**config.mk**
```make
export PLATFORM = asap7
export DESIGN_NAME = ofdm_frame_scheduler_flat
export DESIGN_NICKNAME = d
export VERILOG_FILES = /design/src/rtl/ofdm_frame_scheduler_pkg.sv /design/src/rtl/ofdm_frame_scheduler_if.sv /design/src/rtl/ofdm_frame_scheduler_down_counter.sv /design/src/rtl/ofdm_frame_scheduler.sv /design/src/flat_wrapper.sv
export SDC_FILE = /design/constraint.sdc
export NUM_CORES = 1
export LEC_CHECK = 0
export ABC_AREA = 1
export BUFFER_PORTS_ARGS = -buffer_cell BUFx2_ASAP7_75t_R
export CORE_AREA = 1.2 1.2 14.9 13.8
export CORNER = BC
export DETAILED_ROUTE_END_ITERATION = 8
export DIE_AREA = 0 0 16.1 15
export GPL_ROUTABILITY_DRIVEN = 0
export REMOVE_ABC_BUFFERS = 1
export SETUP_SLACK_MARGIN = 5.0
export SLEW_MARGIN = 20
export SYNTH_ARGS = -nofsm -noshare
export SYNTH_HDL_FRONTEND = slang
export SYNTH_HIERARCHICAL = 1
export SYNTH_MINIMUM_KEEP_SIZE = 0
export SYNTH_SLANG_ARGS = --single-unit
export TNS_END_PERCENT = 10
```
**constraint.sdc**
```tcl
# times in ps, capacitances in fF
create_clock -name clk -period 520 [get_ports clk]
set_clock_uncertainty 5 [all_clocks]
set_input_delay 26 -clock clk [delete_from_list [all_inputs] [get_ports clk]]
set_output_delay 26 -clock clk [all_outputs]
set_load 1 [all_outputs]
```
**src/rtl/ofdm_frame_scheduler_pkg.sv**
```systemverilog
// Shared types and default widths for the OFDM frame scheduler.
// Imported by the interface, the top level and the testbench.
package ofdm_frame_scheduler_pkg;

   localparam int SYM_W_DEF        = 8;
   localparam int GAP_W_DEF        = 8;
   localparam int BUSY_TIMEOUT_DEF = 15;

   typedef enum logic [2:0] {
      S_IDLE      = 3'd0,
      S_LAUNCH    = 3'd1,
      S_WAIT_BUSY = 3'd2,
      S_WAIT_DONE = 3'd3,
      S_GAP       = 3'd4,
      S_DONE      = 3'd5
   } sched_state_t;

endpackage

```
**src/rtl/ofdm_frame_scheduler_if.sv**
```systemverilog
// Host request and modulator-controller handshake bundle of the frame scheduler.
// The scheduler takes the slave side; the host/controller side takes master.
interface ofdm_frame_scheduler_if
   import ofdm_frame_scheduler_pkg::*;
#(
   parameter int SYM_W = SYM_W_DEF,
   parameter int GAP_W = GAP_W_DEF
);

   logic             frame_req;
   logic [SYM_W-1:0] frame_len;
   logic [GAP_W-1:0] gap_cycles;
   logic             abort;
   logic             ctrl_busy;
   logic             ctrl_go;
   logic             frame_ack;
   logic             frame_active;
   logic [SYM_W-1:0] sym_idx;
   logic             frame_done;
   logic             frame_aborted;
   logic             timeout_err;

   modport master (
      output frame_req, frame_len, gap_cycles, abort, ctrl_busy,
      input  ctrl_go, frame_ack, frame_active, sym_idx, frame_done,
             frame_aborted, timeout_err
   );

   modport slave (
      input  frame_req, frame_len, gap_cycles, abort, ctrl_busy,
      output ctrl_go, frame_ack, frame_active, sym_idx, frame_done,
             frame_aborted, timeout_err
   );

endinterface

```
**src/rtl/ofdm_frame_scheduler_down_counter.sv**
```systemverilog
// Loadable down-counter with zero flag; holds at zero instead of wrapping.
module ofdm_frame_scheduler_down_counter #(
   parameter int W = 8
) (
   input  logic         clk,
   input  logic         rst,
   input  logic         i_load,
   input  logic [W-1:0] i_load_val,
   input  logic         i_dec,
   output logic         o_zero
);

   logic [W-1:0] r_count;

   always_ff @(posedge clk or negedge rst) begin
      if (!rst) begin
         r_count <= '0;
      end else if (i_load) begin
         r_count <= i_load_val;
      end else if (i_dec && (r_count != '0)) begin
         r_count <= r_count - W'(1);
      end
   end

   assign o_zero = (r_count == '0);

endmodule

```
**src/rtl/ofdm_frame_scheduler.sv**
```systemverilog
// Sequences multi-symbol OFDM frames: one ctrl_go per symbol, busy-flag tracking,
// inter-symbol gap, abort and busy-rise timeout. Every output is registered.
module ofdm_frame_scheduler
   import ofdm_frame_scheduler_pkg::*;
#(
   parameter int SYM_W        = SYM_W_DEF,
   parameter int GAP_W        = GAP_W_DEF,
   parameter int BUSY_TIMEOUT = BUSY_TIMEOUT_DEF
) (
   input  logic                  clk,
   input  logic                  rst,
   ofdm_frame_scheduler_if.slave bus
);

   localparam int TMO_W = $clog2(BUSY_TIMEOUT + 1);

   sched_state_t     r_state, w_state_nxt;
   logic [SYM_W-1:0] r_len, r_sym_idx, w_sym_idx_nxt;
   logic [GAP_W-1:0] r_gap;
   logic [TMO_W-1:0] r_tmo_cnt, w_tmo_cnt_nxt;
   logic             r_abort_pend, w_abort_pend_nxt, w_abort_eff;
   logic             r_go, r_ack, r_active, r_done, r_aborted, r_tmo_err;
   logic             w_ack_nxt, w_tmo_err_nxt, w_last_sym;
   logic             w_gap_load, w_gap_dec, w_gap_zero;

   // Abort counts from the cycle it arrives, so a same-cycle final completion still reports it.
   assign w_abort_eff = r_abort_pend |
                        (bus.abort && (r_state != S_IDLE) && (r_state != S_DONE));
   assign w_last_sym  = (r_sym_idx == r_len - SYM_W'(1));

   // NOTE: every always_comb output gets a default first, otherwise a missed branch infers a latch.
   always_comb begin
      w_state_nxt   = r_state;
      w_sym_idx_nxt = r_sym_idx;
      w_tmo_cnt_nxt = r_tmo_cnt;
      w_tmo_err_nxt = r_tmo_err;
      w_ack_nxt     = 1'b0;
      w_gap_load    = 1'b0;
      w_gap_dec     = 1'b0;
      case (r_state)
         S_IDLE: begin
            if (bus.frame_req && (bus.frame_len != '0)) begin
               w_state_nxt   = S_LAUNCH;
               w_ack_nxt     = 1'b1;
               w_sym_idx_nxt = '0;
               w_tmo_err_nxt = 1'b0;
            end
         end
         S_LAUNCH: begin
            w_tmo_cnt_nxt = '0;
            w_state_nxt   = bus.abort ? S_DONE : S_WAIT_BUSY;
         end
         S_WAIT_BUSY: begin
            if (bus.ctrl_busy) begin
               w_state_nxt = S_WAIT_DONE;
            end else if (r_tmo_cnt == TMO_W'(BUSY_TIMEOUT - 1)) begin
               w_tmo_err_nxt = 1'b1;
               w_state_nxt   = S_DONE;
            end else begin
               w_tmo_cnt_nxt = r_tmo_cnt + TMO_W'(1);
            end
         end
         S_WAIT_DONE: begin
            if (!bus.ctrl_busy) begin
               if (w_last_sym || w_abort_eff) begin
                  w_state_nxt = S_DONE;
               end else if (r_gap == '0) begin
                  w_state_nxt   = S_LAUNCH;
                  w_sym_idx_nxt = r_sym_idx + SYM_W'(1);
               end else begin
                  w_gap_load  = 1'b1;
                  w_state_nxt = S_GAP;
               end
            end
         end
         S_GAP: begin
            if (bus.abort) begin
               w_state_nxt = S_DONE;
            end else if (w_gap_zero) begin
               w_state_nxt   = S_LAUNCH;
               w_sym_idx_nxt = r_sym_idx + SYM_W'(1);
            end else begin
               w_gap_dec = 1'b1;
            end
         end
         S_DONE:  w_state_nxt = S_IDLE;
         default: w_state_nxt = S_IDLE;
      endcase
   end

   assign w_abort_pend_nxt = w_abort_eff && (w_state_nxt != S_DONE) && (w_state_nxt != S_IDLE);

   // Loaded with gap-1 so the zero flag marks the last of exactly gap_cycles GAP cycles.
   ofdm_frame_scheduler_down_counter #(.W(GAP_W)) u_gap_cnt (
      .clk        (clk),
      .rst        (rst),
      .i_load     (w_gap_load),
      .i_load_val (r_gap - GAP_W'(1)),
      .i_dec      (w_gap_dec),
      .o_zero     (w_gap_zero)
   );

   // NOTE: sequential state uses non-blocking assignments so every register samples pre-edge values.
   always_ff @(posedge clk or negedge rst) begin
      if (!rst) begin
         r_state      <= S_IDLE;
         r_len        <= '0;
         r_gap        <= '0;
         r_sym_idx    <= '0;
         r_tmo_cnt    <= '0;
         r_abort_pend <= 1'b0;
         r_go         <= 1'b0;
         r_ack        <= 1'b0;
         r_active     <= 1'b0;
         r_done       <= 1'b0;
         r_aborted    <= 1'b0;
         r_tmo_err    <= 1'b0;
      end else begin
         r_state      <= w_state_nxt;
         r_sym_idx    <= w_sym_idx_nxt;
         r_tmo_cnt    <= w_tmo_cnt_nxt;
         r_abort_pend <= w_abort_pend_nxt;
         r_tmo_err    <= w_tmo_err_nxt;
         if (w_ack_nxt) begin
            r_len <= bus.frame_len;
            r_gap <= bus.gap_cycles;
         end
         r_go      <= (w_state_nxt == S_LAUNCH);
         r_ack     <= w_ack_nxt;
         r_active  <= (r_state != S_IDLE) && (w_state_nxt != S_IDLE);
         r_done    <= (w_state_nxt == S_DONE);
         r_aborted <= (w_state_nxt == S_DONE) && w_abort_eff;
      end
   end

   assign bus.ctrl_go       = r_go;
   assign bus.frame_ack     = r_ack;
   assign bus.frame_active  = r_active;
   assign bus.sym_idx       = r_sym_idx;
   assign bus.frame_done    = r_done;
   assign bus.frame_aborted = r_aborted;
   assign bus.timeout_err   = r_tmo_err;

endmodule
```
**src/flat_wrapper.sv**
```systemverilog
// flat-port wrapper written by rule: the top's interface ports become plain ports
module ofdm_frame_scheduler_flat import ofdm_frame_scheduler_pkg::*;
#(
   parameter int SYM_W        = SYM_W_DEF,
   parameter int GAP_W        = GAP_W_DEF,
   parameter int BUSY_TIMEOUT = BUSY_TIMEOUT_DEF
)
  (clk, rst, bus_frame_req, bus_frame_len, bus_gap_cycles, bus_abort, bus_ctrl_busy, bus_ctrl_go, bus_frame_ack, bus_frame_active, bus_sym_idx, bus_frame_done, bus_frame_aborted, bus_timeout_err);
  ofdm_frame_scheduler_if #(.SYM_W(SYM_W), .GAP_W(GAP_W)) bus_i ();
  input  logic clk;
  input  logic rst;
  input wire logic [$bits(bus_i.frame_req)-1:0] bus_frame_req;
  input wire logic [$bits(bus_i.frame_len)-1:0] bus_frame_len;
  input wire logic [$bits(bus_i.gap_cycles)-1:0] bus_gap_cycles;
  input wire logic [$bits(bus_i.abort)-1:0] bus_abort;
  input wire logic [$bits(bus_i.ctrl_busy)-1:0] bus_ctrl_busy;
  output wire logic [$bits(bus_i.ctrl_go)-1:0] bus_ctrl_go;
  output wire logic [$bits(bus_i.frame_ack)-1:0] bus_frame_ack;
  output wire logic [$bits(bus_i.frame_active)-1:0] bus_frame_active;
  output wire logic [$bits(bus_i.sym_idx)-1:0] bus_sym_idx;
  output wire logic [$bits(bus_i.frame_done)-1:0] bus_frame_done;
  output wire logic [$bits(bus_i.frame_aborted)-1:0] bus_frame_aborted;
  output wire logic [$bits(bus_i.timeout_err)-1:0] bus_timeout_err;
  assign bus_i.frame_req = bus_frame_req;
  assign bus_i.frame_len = bus_frame_len;
  assign bus_i.gap_cycles = bus_gap_cycles;
  assign bus_i.abort = bus_abort;
  assign bus_i.ctrl_busy = bus_ctrl_busy;
  assign bus_ctrl_go = bus_i.ctrl_go;
  assign bus_frame_ack = bus_i.frame_ack;
  assign bus_frame_active = bus_i.frame_active;
  assign bus_sym_idx = bus_i.sym_idx;
  assign bus_frame_done = bus_i.frame_done;
  assign bus_frame_aborted = bus_i.frame_aborted;
  assign bus_timeout_err = bus_i.timeout_err;
  ofdm_frame_scheduler #(.SYM_W(SYM_W), .GAP_W(GAP_W), .BUSY_TIMEOUT(BUSY_TIMEOUT)) u_core (.clk(clk), .rst(rst), .bus(bus_i));
endmodule
```
==> results of run 1 <==
-- routing by layer --
layer	share of wire [%]	track usage [%]	vias to the layer above
M4	5.8	1.587	22
M5	2.2	0.7920	0
M1	-	-	1361
M7	0	0	-
M2	44	11.00	1895
M3	48	8.702	114
M6	0	0	0
-- cell usage in the layout (no fill, tap or decap) --
| cell | Yosys | layout |
|---|---|---|
| DFFASRHQNx1 | 46 | 46 |
| NOR2x1 | 45 | 45 |
| INVx3 | 1 | 2 |
| TIEHIx1 | 2 | 46 |
| INVx2 | 8 | 8 |
| OR4x1 | 3 | 3 |
| AO221x1 | 1 | 1 |
| OR3x1 | 1 | 1 |
| XNOR2x2 | 7 | 7 |
| OA21x2 | 9 | 9 |
| BUFx4 | 0 | 5 |
| BUFx2 | 5 | 54 |
| XOR2x2 | 9 | 9 |
| NOR3x1 | 2 | 2 |
| INVx1 | 57 | 57 |
| NAND2x2 | 14 | 14 |
| AND3x1 | 22 | 22 |
| AOI21x1 | 19 | 19 |
| NAND2x1 | 31 | 31 |
| AND2x2 | 16 | 16 |
| AO21x1 | 32 | 32 |
| OAI21x1 | 32 | 32 |
| NOR2x2 | 2 | 2 |
| NAND3x1 | 12 | 12 |
| OR2x2 | 3 | 3 |
| AOI22x1 | 1 | 1 |
| NOR3x2 | 1 | 1 |
| INVx4 | 0 | 1 |
-- power by group through the flow --
stage               Combinational, µW  Clock, µW  Sequential (µW)
floorplan                         467          0              240
global placement                  515          0              246
detailed placement                520          0              247
CTS                               524       76.3              244
global route                      548       80.3              247
finish                            520       74.3              243
-- cell type report --
type | instances | area share, %
Sequential cell | 46 | 30.17
Inverter | 66 | 5.247
Timing Repair Buffer | 53 | 6.685
Tap cell | 92 | 4.642
Tie cell | 46 | 3.481
Clock buffer | 6 | 1.009
Multi-Input combinational cell | 262 | 48.49
Clock inverter | 2 | 0.2775
-- sequential cells by signal, indices dropped and copies added (netlist names), 3 cells and up --
name and flops:
u_core/r_len 8, u_core/r_gap 8, u_core/r_tmo_cnt 4, u_core/u_gap_cnt/r_count 8, u_core/bus.sym_idx 8, u_core/r_state 3
-- metrics by stage --
step                worst slack [ps]  power [µW]
floorplan                      192.3       707.1
global placement               174.2       761.6
detailed placement             169.5       767.2
CTS                            166.4       843.8
global route                   151.5       875.6
finish                         167.8       837.4
-- timing repair --
item,in CTS,in global routing
setup buffers,0,0
hold endpoints to repair,12,1
hold buffers,18,1
-- cells by family (layout without fill, tap and decap cells) --
family	Yosys count	in the layout	synth area share [%]
flops	46	46	35.00
buf+inv	77	127	8.575
compound gates	94	94	19.99
other cells	2	46	0.1756
xor+xnor	16	16	5.151
simple gates	152	152	31.11
-- worst max-delay path: cells and delay by family, from the launching register on --
kind                      cells  cell delay, ps
and+or+nand+nor               6             127
buffers and inverters         1              25
DFF                           1              61
xor gates and xnor gates      1              30
AOI/OAI and AO/OA             4              87
-- worst paths after layout --
kind | cells after the start | end | startpoint
max in group asynchronous | 1 | u_core/r_tmo_cnt[3]$_DFFE_PN0P_ | rst
worst min-delay path | 1 | u_core/bus.frame_ack$_DFF_PN0_ | rst
min in group clk | 2 | u_core/r_state[1]$_DFF_PN0_ | bus_ctrl_busy
worst max-delay path | 12 | u_core/u_gap_cnt/r_count[0]$_DFFE_PN0P_ | u_core/r_len[1]$_DFFE_PN0P_
worst min register to register | 1 | u_core/u_gap_cnt/r_count[1]$_DFFE_PN0P_ | u_core/u_gap_cnt/r_count[1]$_DFFE_PN0P_
worst max register to register | 12 | u_core/u_gap_cnt/r_count[0]$_DFFE_PN0P_ | u_core/r_len[1]$_DFFE_PN0P_
==> flow_summary_export.csv, run 1 <==
group,metric,value,unit
worst_setup_path,crit_path_end_kind,"flop",
grt,grt_usage,4.541,%
route,drt_iter0_drc,57,
clock_tree,cts_tree,"done",
worst_setup_path,cp.required,547,ps
synthesis,netlist_instances,387,
worst_setup_path,max_stage_delay,61,ps
die,start_util,29.48,%
final_layout,stdcell_count,573,
final_layout,multi_input_area,28.02,µm²
die,die_width,16.10,µm
worst_setup_path,cp_max_fo,13,
sta,period_minus_slack,352.2,ps
placed_design,dp.cells,546,
sta,finalSetupTns,0,ps
power,pwr_density_cell,14490,nW/µm²
die,fp.dieH,15,µm
synthesis,synth_top_area_share,35.00,%
final_layout,num-fill-cells,817,
final_layout,final_area,57.80,µm²
clock_tree,clk_pin_slew,21,ps
route,wl_m3,417,µm
final_layout,seqCellArea,17.44,µm²
route,ant_nets,0,
power,p_comb_share,62.1,%
worst_setup_path,r2r_slack,168,ps
clock_tree,htreeDepth,2,
power,pwr-share-clk,8.9,%
run_status,violations,"negative hold slack",
route,drc_errors,0,
placed_design,placed_area,55.67,µm²
final_layout,antenna_cells,0,
sta,slew_headroom,42.78,%
sta,worst_pin_slew,183.1,ps
route,drt_pass1_iterations,2,
synthesis,yosysWarningCount,34,
placed_design,hpwl,682.4,µm
sta,max_freq,2.840,GHz
die,io_pins,35,
grt,grt_pass1_wl,1.462,mm
grt,grt_overflow,0,
route,wl_per_cell,1.522,µm
final_layout,fin_nets,501,
die,dieArea,241.5,µm²
worst_setup_path,cp_slowest_cell,"DFFASRHQNx1",
synthesis,seq_area_frac_synth,35.00,%
placed_design,io_buffers,34,
worst_hold_path,hold_path.class,"primary input to asynchronous set/reset pin",
run_status,status,"finished, violations left",
worst_setup_path,worstSetupPathType,"flop to flop",
grt,grt_pass1_vias,3137,
sta,setup_violations,0,
worst_setup_path,path_cells,"NAND2x2 -> XOR2x2 -> NAND2x1 -> AOI21x1 -> NAND2x1 -> NOR2x1 -> AOI21x1 -> AND3x1 -> AOI21x1 -> INVx1 -> NAND2x1 -> OAI21x1",
power,p_switching,407.8,µW
die,coreArea,169.0,µm²
clock_tree,cts_buffers,5,
synthesis,yosys-top-cells-count,"INVx1, DFFASRHQNx1, NOR2x1",
route,wl_m2,383,µm
sta,finalHoldViolations,1,
flow_run,maxCapViolCount,0,
die,rows,46,
clock_tree,clockBufferDepth,2,
final_layout,drive_above_1_share,27.23,%
power,p_int,429.6,µW
sta,hold_slack,-0.4748,ps
power,peakVddDrop,2.452,mV
clock_tree,cts_sinks,46,
route,vias,3392,
synthesis,synth_top_area_cell,"DFFASRHQNx1",
synthesis,synth_area,49.82,µm²
worst_setup_path,crit_arrival,379,ps
synthesis,synth_cell_types,27,
clock_tree,cts_resized,0,
synthesis,ys_async_sr_fraction,100.0,%
clock_tree,clockRootBuffer,"BUFx4",
route,wirelength,872,µm
sta,fin_crit_sh,67.72,%
sta,rsz0062_at_grt,"false",
synthesis,synth_top_flop_cell,"DFFASRHQNx1",
synthesis,post-synth-top-count-cell,"INVx1",
route,vias_per_cell,5.920,
power,swShare,48.69,%
synthesis,synth-seq-cells,46,
route,route.m4.wl,51,µm
clock_tree,clk_latency,45,ps
power,p_seq_share,29.0,%
final_layout,final_util,34.20,%
synthesis,synth.avg_cell_area,0.1287,µm²
worst_setup_path,startpoint_type,"flop",
synthesis,yosys-top-cells-area,"DFFASRHQNx1, NOR2x1, OAI21x1",
sta,slew_violations,0,
final_layout,synthToLayoutAreaGrowth,16.01,%
power,leakage,0.02950,µW
grt,grt_max_degree,47,
Power figures use the tool's default switching activity.
==> run 2: changes to the inputs <==
==> constraint.sdc (replaced) <==
# times in ps, capacitances in fF
create_clock -name clk -period 365 [get_ports clk]
set_clock_uncertainty 5 [all_clocks]
set_input_delay 18.25 -clock clk [delete_from_list [all_inputs] [get_ports clk]]
set_output_delay 18.25 -clock clk [all_outputs]
set_load 1 [all_outputs]
==> flow_summary_export.csv, run 2 (same netlist as run 1, synthesis figures left out) <==
group,metric,value,unit
grt,grt_pass1_wl,1.508,mm
die,start_util,29.48,%
worst_setup_path,path_buf_inv,2,
power,totalPowerFinal,1225,µW
worst_setup_path,cp_max_fo,11,
die,fp.dieH,15,µm
worst_setup_path,cpMostUsedCell,"NAND2x1",
sta,fin_crit_sh,85.65,%
die,coreArea,169.0,µm²
sta,finalHoldViolations,0,
clock_tree,ctsHoldBuffers,30,
worst_setup_path,rr_endpoint,"u_core/u_gap_cnt/r_count[0]$_DFFE_PN0P_",
worst_hold_path,hold_start,"bus_abort",
final_layout,antenna_cells,0,
sta,period_minus_slack,312.6,ps
final_layout,synthToLayoutAreaGrowth,18.64,%
sta,slew_violations,0,
clock_tree,cts_buffers,5,
final_layout,seqCellArea,17.44,µm²
route,topRoutingLayerUsed,"M5",
route,vias_per_cell,5.869,
route,ant_nets,0,
clock_tree,cts_tree,"done",
power,pwr_density_cell,20720,nW/µm²
sta,max_freq,3.199,GHz
route,drt_iter0_drc,103,
sta,finalSetupTns,0,ps
final_layout,final_common_cell,"BUFx2",
grt,grt_pass1_vias,3285,
clock_tree,clk_pin_slew,22,ps
worst_setup_path,r2r_slack,52,ps
route,wl_m3,424,µm
route,route.m4.wl,48,µm
worst_setup_path,r2r_start,"u_core/r_len[1]$_DFFE_PN0P_",
clock_tree,clockRootBuffer,"BUFx4",
worst_setup_path,cp_slowest_cell,"DFFASRHQNx1",
worst_setup_path,worstSetupPathType,"flop to flop",
worst_setup_path,startpoint_type,"flop",
die,rows,46,
die,die_width,16.10,µm
route,wl_per_cell,1.509,µm
sta,setup_violations,0,
final_layout,final_util,34.97,%
final_layout,drive_above_1_share,29.29,%
worst_setup_path,path_cells,"NAND2x2 -> XOR2x2 -> NAND2x1 -> AOI21x1 -> NAND2x1 -> NOR2x1 -> AOI21x1 -> AND3x1 -> BUFx3 -> INVx1 -> AO21x1 -> NAND2x1 -> OAI21x1",
die,io_pins,35,
worst_setup_path,reg2reg_depth,13,
clock_tree,postCtsSetupRepairBufs,0,
flow_run,maxCapViolCount,0,
placed_design,hpwl,690.9,µm
worst_setup_path,crit_path_end_kind,"flop",
worst_setup_path,max_stage_delay,60,ps
clock_tree,cts_sinks,46,
final_layout,fin_nets,515,
route,drc_errors,0,
worst_setup_path,cp.required,401,ps
run_status,status,"complete, no violations",
worst_hold_path,hold_path.class,"primary input to flop",
final_layout,num-fill-cells,808,
grt,grt_usage,4.676,%
clock_tree,htreeDepth,2,
sta,worst_pin_slew,163.3,ps
route,drt_pass1_iterations,4,
clock_tree,cts_resized,0,
sta,slew_headroom,48.97,%
route,vias,3445,
worst_setup_path,path_delay_family,"simple AND/OR/NAND/NOR gates",
clock_tree,clockBufferDepth,2,
clock_tree,clk_latency,44,ps
worst_hold_path,hold_end,"u_core/r_state[1]$_DFF_PN0_",
power,leakage,0.03059,µW
worst_setup_path,crit_arrival,348,ps
grt,grt_overflow,0,
sta,hold_slack,1.179,ps
sta,rsz0062_at_grt,"false",
final_layout,multi_input_area,28.02,µm²
die,dieArea,241.5,µm²
grt,grt_max_degree,47,
worst_hold_path,hold_depth,3,
route,wirelength,886,µm
final_layout,final_cell_mix,"BUFx2, INVx1, DFFASRHQNx1, TIEHIx1, NOR2x1",
placed_design,io_buffers,34,
power,peakVddDrop,4.252,mV
route,wl_m2,397,µm
==> run 2: cell types whose count changed in the layout (fill, tap and decap cells not counted), sizes merged <==
cell / delta
INV: -2
BUF: +16
==> run 2: area by class of cell <==
cell class / count / share of cell area (%)
flip-flops and latches: 46 / 29.50
repair buffers: 67 / 8.337
multi-input cells: 262 / 47.41
well taps: 92 / 4.539
inverters: 66 / 5.131
clock buffers: 8 / 1.677
tie cells: 46 / 3.404
==> run 2: report_power, final <==
group          switching [µW]  total [µW]  leakage [µW]  internal, µW
logic                     434         749        0.0247           315
clock network            63.5         131      0.000805          67.2
registers                83.3         345       0.00504           262
total                     580        1220        0.0306           644
==> run 2: worst max path at each step <==
stage | endpoint | cells past startpoint | slack [ps] | startpoint
global placement | u_core/u_gap_cnt/r_count[0]$_DFFE_PN0P_ | 13 | 58 | u_core/r_len[1]$_DFFE_PN0P_
global route | u_core/u_gap_cnt/r_count[0]$_DFFE_PN0P_ | 13 | 38 | u_core/r_len[1]$_DFFE_PN0P_
detailed placement | u_core/u_gap_cnt/r_count[0]$_DFFE_PN0P_ | 13 | 54 | u_core/r_len[1]$_DFFE_PN0P_
CTS | u_core/u_gap_cnt/r_count[0]$_DFFE_PN0P_ | 13 | 51 | u_core/r_len[1]$_DFFE_PN0P_
finish | u_core/u_gap_cnt/r_count[0]$_DFFE_PN0P_ | 13 | 52 | u_core/r_len[1]$_DFFE_PN0P_
floorplan | u_core/u_gap_cnt/r_count[0]$_DFFE_PN0P_ | 12 | 37 | u_core/r_len[1]$_DFFE_PN0P_
==> run 2: per-layer routing <==
metal	vias up	track usage (%)
M4	21	1.587
M5	0	0.8426
M1	1389	-
M6	0	0
M2	1927	11.33
M7	-	0
M3	108	8.975
==> run 2: worst register-to-register path, stage delays in order (launching register included) <==
cell and delay, ps:
DFFASRHQNx1 60, NAND2x2 33, XOR2x2 31, NAND2x1 9, AOI21x1 15, NAND2x1 14
NOR2x1 11, AOI21x1 15, AND3x1 25, BUFx3 23, INVx1 24, AO21x1 22
NAND2x1 12, OAI21x1 9
==> run 2: per-stage QoR <==
stage          instance area [µm²]  cells  worst slack, ps
2_1_floorplan                50.51    420            37.29
3_3_place_gp                 55.93    549            57.82
3_5_place_dp                 55.93    549            53.67
4_1_cts                      59.11    587            51.28
5_1_grt                      59.11    587            38.20
6_report                     59.11    587            52.39
